$ cat src/rtl/serial_frame_shifter.sv
// Parallel-to-serial word shifter with a one-word holding buffer, so that words
// can be streamed back to back without idle cycles between frames.
//
// state | meaning
// IDLE  | nothing to serialize, outputs quiet, ready for a word
// SHIFT | presenting one bit per cycle from the shift register
module serial_frame_shifter #(
    parameter int WIDTH     = 8,
    parameter bit MSB_FIRST = 1'b1
) (
    input  logic             clk_in,
    input  logic             reset_in,
    input  logic [WIDTH-1:0] data_in,
    input  logic             data_valid_in,
    output logic             data_ready_out,
    output logic             sequence_out,
    output logic             bit_valid_out,
    output logic             frame_done_out,
    output logic [7:0]       words_sent_out
);

    localparam int CW = $clog2(WIDTH);
    localparam logic [CW-1:0] LAST_BIT = CW'(WIDTH - 1);

    typedef enum logic {IDLE, SHIFT} state_t;

    state_t           state_q, state_d;
    logic [WIDTH-1:0] shift_q, shift_d;
    logic [WIDTH-1:0] hold_q, hold_d;
    logic             hold_full_q, hold_full_d;
    logic [CW-1:0]    cnt_q, cnt_d;
    logic [7:0]       words_q, words_d;
    logic             ready_q, ready_d;

    logic             accept;
    logic             last_bit;
    logic [WIDTH-1:0] shifted;

    always_ff @(posedge clk_in or posedge reset_in) begin
        if (reset_in) begin
            state_q     <= IDLE;
            shift_q     <= '0;
            hold_q      <= '0;
            hold_full_q <= 1'b0;
            cnt_q       <= '0;
            words_q     <= '0;
            ready_q     <= 1'b0;
        end else begin
            state_q     <= state_d;
            shift_q     <= shift_d;
            hold_q      <= hold_d;
            hold_full_q <= hold_full_d;
            cnt_q       <= cnt_d;
            words_q     <= words_d;
            ready_q     <= ready_d;
        end
    end

    always_comb begin
        state_d     = state_q;
        shift_d     = shift_q;
        hold_d      = hold_q;
        hold_full_d = hold_full_q;
        cnt_d       = cnt_q;
        words_d     = words_q;

        accept   = data_valid_in & ready_q;
        last_bit = (state_q == SHIFT) && (cnt_q == LAST_BIT);
        if (MSB_FIRST) begin
            shifted = shift_q << 1;
        end else begin
            shifted = shift_q >> 1;
        end

        case (state_q)
            IDLE: begin
                if (accept) begin
                    shift_d = data_in;
                    cnt_d   = '0;
                    state_d = SHIFT;
                end
            end
            SHIFT: begin
                if (!last_bit) begin
                    shift_d = shifted;
                    cnt_d   = cnt_q + 1'b1;
                    if (accept) begin
                        hold_d      = data_in;
                        hold_full_d = 1'b1;
                    end
                end else begin
                    words_d = words_q + 8'd1;
                    cnt_d   = '0;
                    // ready is low whenever the hold is full, so accept and
                    // hold_full_q never coincide here
                    if (hold_full_q) begin
                        shift_d     = hold_q;
                        hold_full_d = 1'b0;
                    end else if (accept) begin
                        shift_d = data_in;
                    end else begin
                        shift_d = '0;
                        state_d = IDLE;
                    end
                end
            end
            default: begin
                state_d = IDLE;
            end
        endcase

        ready_d = ~hold_full_d;
    end

    assign data_ready_out = ready_q;
    assign bit_valid_out  = (state_q == SHIFT);
    assign sequence_out   = bit_valid_out & (MSB_FIRST ? shift_q[WIDTH-1] : shift_q[0]);
    assign frame_done_out = last_bit;
    assign words_sent_out = words_q;

endmodule

$ cat config.mk
export PLATFORM = asap7
export DESIGN_NAME = serial_frame_shifter
export DESIGN_NICKNAME = d
export VERILOG_FILES = /design/src/rtl/serial_frame_shifter.sv
export SDC_FILE = /design/constraint.sdc
export NUM_CORES = 1
export LEC_CHECK = 0
export BUFFER_PORTS_ARGS = -buffer_cell BUFx2_ASAP7_75t_R
export CORE_ASPECT_RATIO = 0.75
export CORE_UTILIZATION = 57
export CORNER = BC
export CTS_CLUSTER_SIZE = 14
export DETAILED_ROUTE_END_ITERATION = 6
export MAX_ROUTING_LAYER = M5
export PLACE_DENSITY_LB_ADDON = 0.2
export SLEW_MARGIN = 20
export SYNTH_ARGS = -nofsm -noshare
export SYNTH_HDL_FRONTEND = slang
export SYNTH_SLANG_ARGS = --single-unit
$ cat constraint.sdc
# times in ps, capacitances in fF
create_clock -name clk_in -period 250 [get_ports clk_in]
set_input_delay 25 -clock clk_in [delete_from_list [all_inputs] [get_ports clk_in]]
set_output_delay 25 -clock clk_in [all_outputs]
set_load 3 [all_outputs]
==> results.yml, run 1 <==
route:
  drt-pass1-iter-count: 2
  wl_m2_um: 155
  topRoutingLayerUsed: "M5"
  finalWirelength_um: 416
  postRouteAntennaNets: 0
  vias: 1596
  dr.first_iter.drc_count: 21
  wl_m3_um: 199
  route.m4.wl_um: 44
  vias_per_cell: 6.60
  drc: 0
  wl_per_cell_um: 1.72
worst_setup_path:
  path_buf_inv: 3
  arrival_ps: 201
  r2r.worst_path.cells: 4
  worst_setup_path_start_kind: "flip-flop"
  crit_path_start: "bit_valid_out"
  critPathTopFamily: "buffers and inverters"
  crit_chain: "BUFx3 > INVx1 > AND2x2 > BUFx2"
  max_stage_delay_ps: 46
  r2r-end: "hold_q[0]"
  critPathRequiredTime_ps: 225
  r2r_start: "cnt_q[1]"
  path_class: "flip-flop to primary output"
  r2r_setup_slack_ps: 40
  endpoint_kind: "primary output"
  worstPathMaxFanout: 17
  slowest_stage: "DFFASRHQNx1"
clock_tree:
  h-tree-depth: 2
  cts_setup_buffers: 0
  clockBufferDepth: 2
  clkSlewWorstSetupHoldPaths_ps: 21
  ctsResizeCount: 0
  cts_buffers: 5
  cts_tree: "built"
  insertion_delay_ps: 36
  cts_hold_buf: 0
  cts_root_buf: "BUFx2"
  cts_num_sinks: 30
finish:
  final_cells: 242
  final_area_um2: 27.0
  n_fill_cell: 187
  diodes: 0
  drive_above_1_share_pct: 29.4
  nets: 214
  area_growth_pct: 20.2
  mostFrequentLayoutCells: "30 x DFFASRHQNx1, 30 x TIEHIx1, 27 x BUFx2"
floorplanning:
  row_count: 19
  dieArea_um2: 68.8
  start_util_pct: 61.0
  coreArea_um2: 36.8
  chipHeight_um: 7.44
  ios: 23
  fp.dieW_um: 9.25
placed_design:
  hpwlAfterDp_um: 296
  port_buffers: 22
  dp_cells: 234
  globalplace.congestion: 0.573
  post_dp_cell_area_um2: 26.1
logic_synthesis:
  syn_inst: 149
  ys_ff_latch: 30
  postSynthAreaPerCell_um2: 0.151
  async_flop_share_pct: 100
  ys_warn_count: 1
  seq_area_frac_synth_pct: 50.6
  synthDistinctLibCells: 25
  ys.flop_type: "DFFASRHQNx1"
  synthesis.area_um2: 22.5
timing:
  setup_violations: 0
  maxSlewViolCount: 0
  tightest_slew_ps: 177
  fin_skew_ps: 2.56
  clock.fmax_mhz: 4420
  finalHoldViolations: 0
  fin_crit_ps: 226
  rsz0062_at_grt: "no"
  fin_crit_sh_pct: 90.5
  tns_ps: 0
  max_slew_margin_pct: 44.8
pwr:
  total_power_mw: 0.920
  power_leakage_nw: 12.4
  powerDensity_nw_per_um2: 34000
  peakVddDrop_mv: 8.18
global_routing:
  grt-ovfl-total: 0
  grt_pass1_vias: 1488
  grt_max_degree: 31
  grt_pass1_wl_um: 705
  track_usage_pct: 10.5
worst_hold_path:
  hold_depth: 2
  hp-class: "input port to flip-flop"
  min_delay_worst_endpoint: "hold_q[4]"
  min_from: "data_in[4]"
outcome:
  status: "finished clean"
run:
  max-cap-violations: 0
[per-stage QoR]
step           setup WS [ps]  hold WS [ps]  util, %
5_1_grt                 17.5         0.856     73.4
3_3_place_gp            52.5          41.9     71.0
3_5_place_dp            48.7          42.4     71.0
6_report                23.8          2.00     73.4
2_1_floorplan           55.4          29.9        -
4_1_cts                 26.1          1.74     73.4
[worst reg2reg max path: cells and delay by family (launching register included)]
kind	cells	stage delay [ps]
AO/OA/AOI/OAI	1	19
AND/OR/NAND/NOR	3	119
flip-flops	1	60
[cell families (layout without fill, tap and decap cells)]
logic type / after synthesis / in the layout / synth area share (%)
compound gates: 46 / 46 / 23.1
simple gates: 35 / 35 / 14.5
buf+inv: 31 / 57 / 7.26
flops: 30 / 30 / 50.6
xor+xnor: 6 / 6 / 4.35
other cells: 1 / 30 / 0.195
[cell usage after synthesis (all sizes together) (2+ instances only)]
cell	n	area (um^2)
AOI21	2	0.233
AO22	5	0.656
XNOR2	6	0.977
OAI22	5	0.729
OAI21	5	0.583
AND2	6	0.525
AO21	10	0.875
OR5	2	0.233
INV	24	1.05
BUF	7	0.583
OA211	5	0.583
NOR2	2	0.175
OR4	2	0.204
OA21	9	0.919
AND3	3	0.262
DFFASRHQN	30	11.4
OR3	7	0.656
AO32	4	0.467
NAND2	12	1.05
[cell type report]
type	count	area [um^2]	share of cell area, %
inverters	24	1.05	3.88
tie cells	30	1.31	4.85
clock buffers	8	0.889	3.29
well taps	38	1.11	4.10
flip-flops and latches	30	11.4	42.1
repair buffers	25	1.87	6.90
multi-input cells	87	9.43	34.9
[where the power goes]
| group | switching, mW | total [mW] | internal, mW |
|---|---|---|---|
| sequential | 0.0803 | 0.361 | 0.281 |
| clock | 0.0602 | 0.141 | 0.0804 |
| combinational | 0.210 | 0.418 | 0.208 |
| total | 0.351 | 0.920 | 0.569 |
[layer usage]
layer / vias up / track usage [%]
M1: 585 / -
M2: 880 / 19.2
M3: 108 / 15.0
M4: 23 / 2.63
M5: 0 / 2.70
M6: 0 / -
M7: - / -
[sequential cells by signal, indices dropped and copies added (netlist names)]
name            count
bit_valid_out       1
cnt_q               3
data_ready_out      1
hold_full_q         1
hold_q              8
shift_q             8
words_sent_out      8
[worst max path at each step]
stage	to	slack, ps	cells after the start
after floorplan	words_sent_out[7]	55	4
after global placement	words_sent_out[7]	52	4
after detailed placement	words_sent_out[7]	49	4
after CTS	frame_done_out	26	4
after global routing	frame_done_out	18	4
final	frame_done_out	24	4
Note: power is estimated with default switching activity, not from simulation.
==> run 2: changes to the inputs <==
ABC_AREA = 1   (was not set)
CORE_MARGIN = 1   (was not set)
CORE_UTILIZATION = 58   (was 57)
==> run 2 against run 1 <==
Synthesized cell count is 15% higher. Final area is 6.3% higher. Via count is 0.81% higher. Clock power hardly changed. Final cell count is 9.1% higher. First-iteration DRC count grew to 2.9 times the previous value. Clock skew is 0.23 ps higher. Count of clock-buffer cells in the layout stayed put. Largest cell class unchanged.
==> results.yml, run 2 <==
outcome:
  status: "finished clean"
worst_setup_path:
  arrival_ps: 185
  worstPathMaxFanout: 10
  worst_setup_path_start_kind: "flip-flop"
  endpoint_kind: "primary output"
  critPathRequiredTime_ps: 225
  path_class: "flip-flop to primary output"
route:
  wl_m3_um: 177
  wl_per_cell_um: 1.52
  drt-pass1-iter-count: 3
  drc: 0
  topRoutingLayerUsed: "M5"
  vias_per_cell: 6.09
  finalWirelength_um: 400
  postRouteAntennaNets: 0
  route.m4.wl_um: 36
  dr.first_iter.drc_count: 61
  wl_m2_um: 171
  vias: 1609
timing:
  setup_violations: 0
  fin_crit_sh_pct: 84.0
  finalHoldViolations: 0
  max_slew_margin_pct: 41.9
  maxSlewViolCount: 0
  fin_ws_ps: 40.0
  tns_ps: 0
  fin_crit_ps: 210
  fin_skew_ps: 2.79
  rsz0062_at_grt: "no"
  tightest_slew_ps: 186
  clock.fmax_mhz: 4760
global_routing:
  grt_pass1_wl_um: 676
  grt_pass1_vias: 1472
  grt-ovfl-total: 0
  track_usage_pct: 9.70
  grt_max_degree: 31
logic_synthesis:
  syn_inst: 171
  yosys-top-cells-area: "DFFASRHQNx1 47%, NAND2x1 11%, NOR2x1 5.0%"
  yosys.area.top_type_share_pct: 46.8
  synth.most_common_cell: "NAND2x1"
  synthesis.area_um2: 24.3
  synthSimpleGateAreaFrac_pct: 24.3
  synth_comb_area_leader: "simple AND/OR/NAND/NOR gates"
  ys_top_cells_by_count: "31 x NAND2x1, 30 x DFFASRHQNx1, 27 x INVx1"
  synthDistinctLibCells: 24
  synth-adder-area-share_pct: 0
  synth_top_area_cell: "DFFASRHQNx1"
  seq_area_frac_synth_pct: 46.8
  ys_warn_count: 1
  async_flop_share_pct: 100
  synth_compound_area_share_pct: 17.6
  postSynthAreaPerCell_um2: 0.142
  synth-xor-area-share_pct: 3.30
  ys_ff_latch: 30
  ys.flop_type: "DFFASRHQNx1"
clock_tree:
  clkSlewWorstSetupHoldPaths_ps: 21
  ctsResizeCount: 0
  cts_root_buf: "BUFx2"
  cts_hold_buf: 0
  cts_num_sinks: 30
  insertion_delay_ps: 37
  cts_tree: "built"
  cts_buffers: 5
  clockBufferDepth: 2
  h-tree-depth: 2
  cts_setup_buffers: 0
pwr:
  comb_power_share_pct: 50.6
  swShare_pct: 43.5
  p_int_mw: 0.583
  power_leakage_nw: 13.3
  pwr-share-seq_pct: 35.6
  peakVddDrop_mv: 9.63
  powerDensity_nw_per_um2: 35900
  p_sw_mw: 0.448
  p_clk_share_pct: 13.8
floorplanning:
  ios: 23
  start_util_pct: 60.8
  chipHeight_um: 7.60
  fp.dieW_um: 9.47
  row_count: 20
  dieArea_um2: 72.0
  coreArea_um2: 39.9
placed_design:
  hpwlAfterDp_um: 306
  port_buffers: 22
  post_dp_cell_area_um2: 27.8
  dp_slack_ps: 67.8
  globalplace.congestion: 0.593
finish:
  nets: 234
  n_fill_cell: 227
  final_area_um2: 28.7
  layout_commonest_cell: "NAND2x1"
  area_growth_pct: 18.3
  mostFrequentLayoutCells: "31 x NAND2x1, 30 x DFFASRHQNx1, 30 x TIEHIx1"
  post-route-util_pct: 71.9
  drive_above_1_share_pct: 24.1
  diodes: 0
run:
  max-cap-violations: 0
worst_hold_path:
  hp-class: "input port to flip-flop"
==> run 2: cell count changes in the layout (fill, tap and decap cells not counted), sizes merged, moves of 5 or more <==
cell | before | now
OAI21 | 5 | 10
OA211 | 5 | 0
AND3 | 3 | 9
XOR2 | 0 | 5
INV | 24 | 30
NAND2 | 12 | 32
OR3 | 7 | 0
AO21 | 10 | 2
NOR2 | 2 | 16
XNOR2 | 6 | 0
==> run 2: cells by family (layout without fill, tap and decap cells) <==
| group | Yosys count | after routing |
|---|---|---|
| and+or+nand+nor | 63 | 63 |
| xor gates and xnor gates | 5 | 5 |
| other | 1 | 30 |
| buffers and inverters | 36 | 60 |
| DFF | 30 | 30 |
| AOI/OAI and AO/OA | 36 | 36 |
==> run 2: per-stage QoR <==
stage | power, mW | cells | hold WS (ps)
floorplan | 0.833 | 200 | 29.9
detailed placement | 0.893 | 256 | 40.7
global placement | 0.885 | 256 | 39.6
CTS | 1.03 | 264 | 1.76
global route | 1.07 | 264 | 0.648
finish | 1.03 | 264 | 2.29
==> run 2: worst paths after layout <==
| check | from | endpoint | slack (ps) | depth (start not counted) |
|---|---|---|---|---|
| hold / removal | data_in[0] | hold_q[0] | 2 | 2 |
| setup reg to reg | data_ready_out | hold_q[7] | 63 | 5 |
| min in group asynchronous | reset_in | words_sent_out[7] | 30 | 2 |
| hold reg to reg | cnt_q[2] | cnt_q[2] | 41 | 1 |
| max in group asynchronous | reset_in | hold_q[1] | 186 | 2 |
| setup / recovery | cnt_q[0] | frame_done_out | 40 | 4 |
==> run 2: worst max-delay path: stages, from the launching register on <==
cell and delay, ps:
DFFASRHQNx1 58, NOR2x2 17, NAND2x2 17, NOR2x2 24
BUFx2 27
==> run 2: metal layers <==
layer  vias up  GRT usage (%)
M1         610              -
M2         877           19.1
M3         101           12.6
M4          21           2.88
M5           0           2.35
M6           0              -
M7           -              -
==> run 2: final cells by class <==
type                    count  area (um^2)  area share, %
repair buffers             22         1.60           5.58
multi-input cells         104         11.0           38.3
flip-flops and latches     30         11.4           39.6
inverters                  30         1.40           4.87
clock buffers               8        0.889           3.09
tie cells                  30         1.31           4.57
well taps                  40         1.17           4.06
==> run 2: power groups by stage <==
stage	clock [mW]	combinational [mW]	sequential, mW
after floorplan	0	0.478	0.355
after global placement	0	0.513	0.371
after detailed placement	0	0.519	0.374
after CTS	0.143	0.521	0.368
after global routing	0.149	0.544	0.372
final	0.142	0.521	0.367
==> run 3: changes to the inputs <==
ABC_AREA = 0   (was 1)
CORE_UTILIZATION = 57   (was 58)
clock period = 195 ps   (was 250 ps; I/O delays follow)
==> run 3 against run 2 <==
Largest cell class unchanged. Non-clock buffer count is 23 higher. Critical path depth increased by 1. Final cell count decreased by 0.76%. Critical endpoint unchanged. Sequential cell count stayed put. Wire length grew 5.0%. First-iteration DRC count decreased by 66%.
==> results.yml, run 3 (synthesis results as in run 1) <==
worst_setup_path:
  worst_setup_path_start_kind: "flip-flop"
  crit_path_start: "cnt_q[2]"
  crit_chain: "BUFx3 > NOR3x1 > BUFx6f > AND2x2 > BUFx3"
  endpoint_kind: "primary output"
  max_stage_delay_ps: 45
  cp_common_cell: "BUFx3"
  r2r_start: "cnt_q[2]"
  arrival_ps: 167
  path_class: "flip-flop to primary output"
  critPathRequiredTime_ps: 176
  r2r_setup_slack_ps: 9
  worstPathMaxFanout: 4
  slowest_stage: "DFFASRHQNx1"
clock_tree:
  cts_num_sinks: 30
  cts_root_buf: "BUFx2"
  insertion_delay_ps: 37
  clockBufferDepth: 2
  clkSlewWorstSetupHoldPaths_ps: 20
  h-tree-depth: 2
  cts_buffers: 5
  cts_tree: "built"
global_routing:
  grt_pass1_vias: 1564
  track_usage_pct: 10.6
  gr-usage-m4_pct: 3.34
  use_m3_pct: 14.5
  grt-ovfl-total: 0
  grt.busiest_layer: "M2"
  use_m2_pct: 19.6
  grt_pass1_wl_um: 717
  grt_max_degree: 31
placed_design:
  port_buffers: 22
  globalplace.congestion: 0.580
  dp_cells: 241
  hpwlAfterDp_um: 293
  post_dp_cell_area_um2: 26.8
outcome:
  status: "finished clean"
timing:
  rsz0062_at_grt: "no"
  fin_crit_sh_pct: 95.7
  maxSlewViolCount: 0
  setup_violations: 0
  tns_ps: 0
  fin_crit_ps: 187
  fin_skew_ps: 2.95
  max_slew_margin_pct: 78.9
  tightest_slew_ps: 67.4
  clock.fmax_mhz: 5360
  finalHoldViolations: 0
floorplanning:
  dieArea_um2: 68.8
  ios: 23
  coreArea_um2: 36.8
  start_util_pct: 61.0
  row_count: 19
  fp.dieW_um: 9.25
  chipHeight_um: 7.44
finish:
  mostFrequentLayoutCells: "34 x BUFx2, 30 x DFFASRHQNx1, 30 x TIEHIx1"
  final_area_um2: 28.8
  diodes: 0
  area_growth_pct: 28.1
  nets: 234
  drive_above_1_share_pct: 36.2
  layout_commonest_cell: "BUFx2"
  final_cells: 262
  n_fill_cell: 181
route:
  dr.first_iter.drc_count: 21
  postRouteAntennaNets: 0
  vias_per_cell: 6.44
  wl_per_cell_um: 1.60
  vias: 1686
  drt-pass1-iter-count: 3
  finalWirelength_um: 420
  drc: 0
pwr:
  total_power_mw: 1.25
  peakVddDrop_mv: 11.5
  powerDensity_nw_per_um2: 43300
  power_leakage_nw: 14.0
worst_hold_path:
  hp-class: "input port to async pin"
run:
  max-cap-violations: 0
[run 3: what timing repair did]
item | CTS | global route
setup buffers | 1 | 4
hold endpoints to repair | 8 | 0
hold buffers | 8 | 0
gates cloned | 0 | 0
setup endpoints to repair | 1 | 1
gates resized for setup | 4 | 4
[run 3: power breakdown]
group / switching (mW) / internal, mW / leakage (nW) / total [mW]
clock: 0.0779 / 0.103 / 0.674 / 0.181
sequential: 0.0900 / 0.359 / 3.44 / 0.449
combinational: 0.296 / 0.320 / 9.90 / 0.616
total: 0.464 / 0.782 / 14.0 / 1.25
[run 3: critical path, delay by kind of cell, from the launching register on]
family	cells	cell delay, ps
flops	1	45
buf+inv	3	51
simple gates	2	33
[run 3: final cells by class]
class                   count  area, um^2  share of cell area, %
repair buffers             45        3.60                   12.5
clock buffers               8       0.889                   3.09
multi-input cells          87        9.43                   32.7
well taps                  38        1.11                   3.85
flip-flops and latches     30        11.4                   39.5
tie cells                  30        1.31                   4.55
inverters                  24        1.09                   3.80
[run 3: final timing paths]
kind	to	cells past startpoint
setup / recovery	frame_done_out	5
hold / removal	shift_q[7]	3
setup reg to reg	shift_q[2]	7
hold reg to reg	words_sent_out[7]	2
max in group asynchronous	hold_q[6]	3
min in group clk_in	bit_valid_out	3
[run 3: routing by layer]
metal	wire length (um)	up-vias
M1	-	624
M3	200	124
M2	159	917
M6	0	0
M5	15	0
M7	0	-
M4	46	21
[run 3: metrics by stage]
step           util, %  worst slack [ps]  hold slack [ps]
2_1_floorplan        -             0.355             24.4
3_3_place_gp      72.6              22.1             37.1
3_5_place_dp      72.6              19.9             37.2
4_1_cts           77.1              4.64             4.63
5_1_grt           78.2             0.922             2.68
6_report          78.2              8.34             4.10
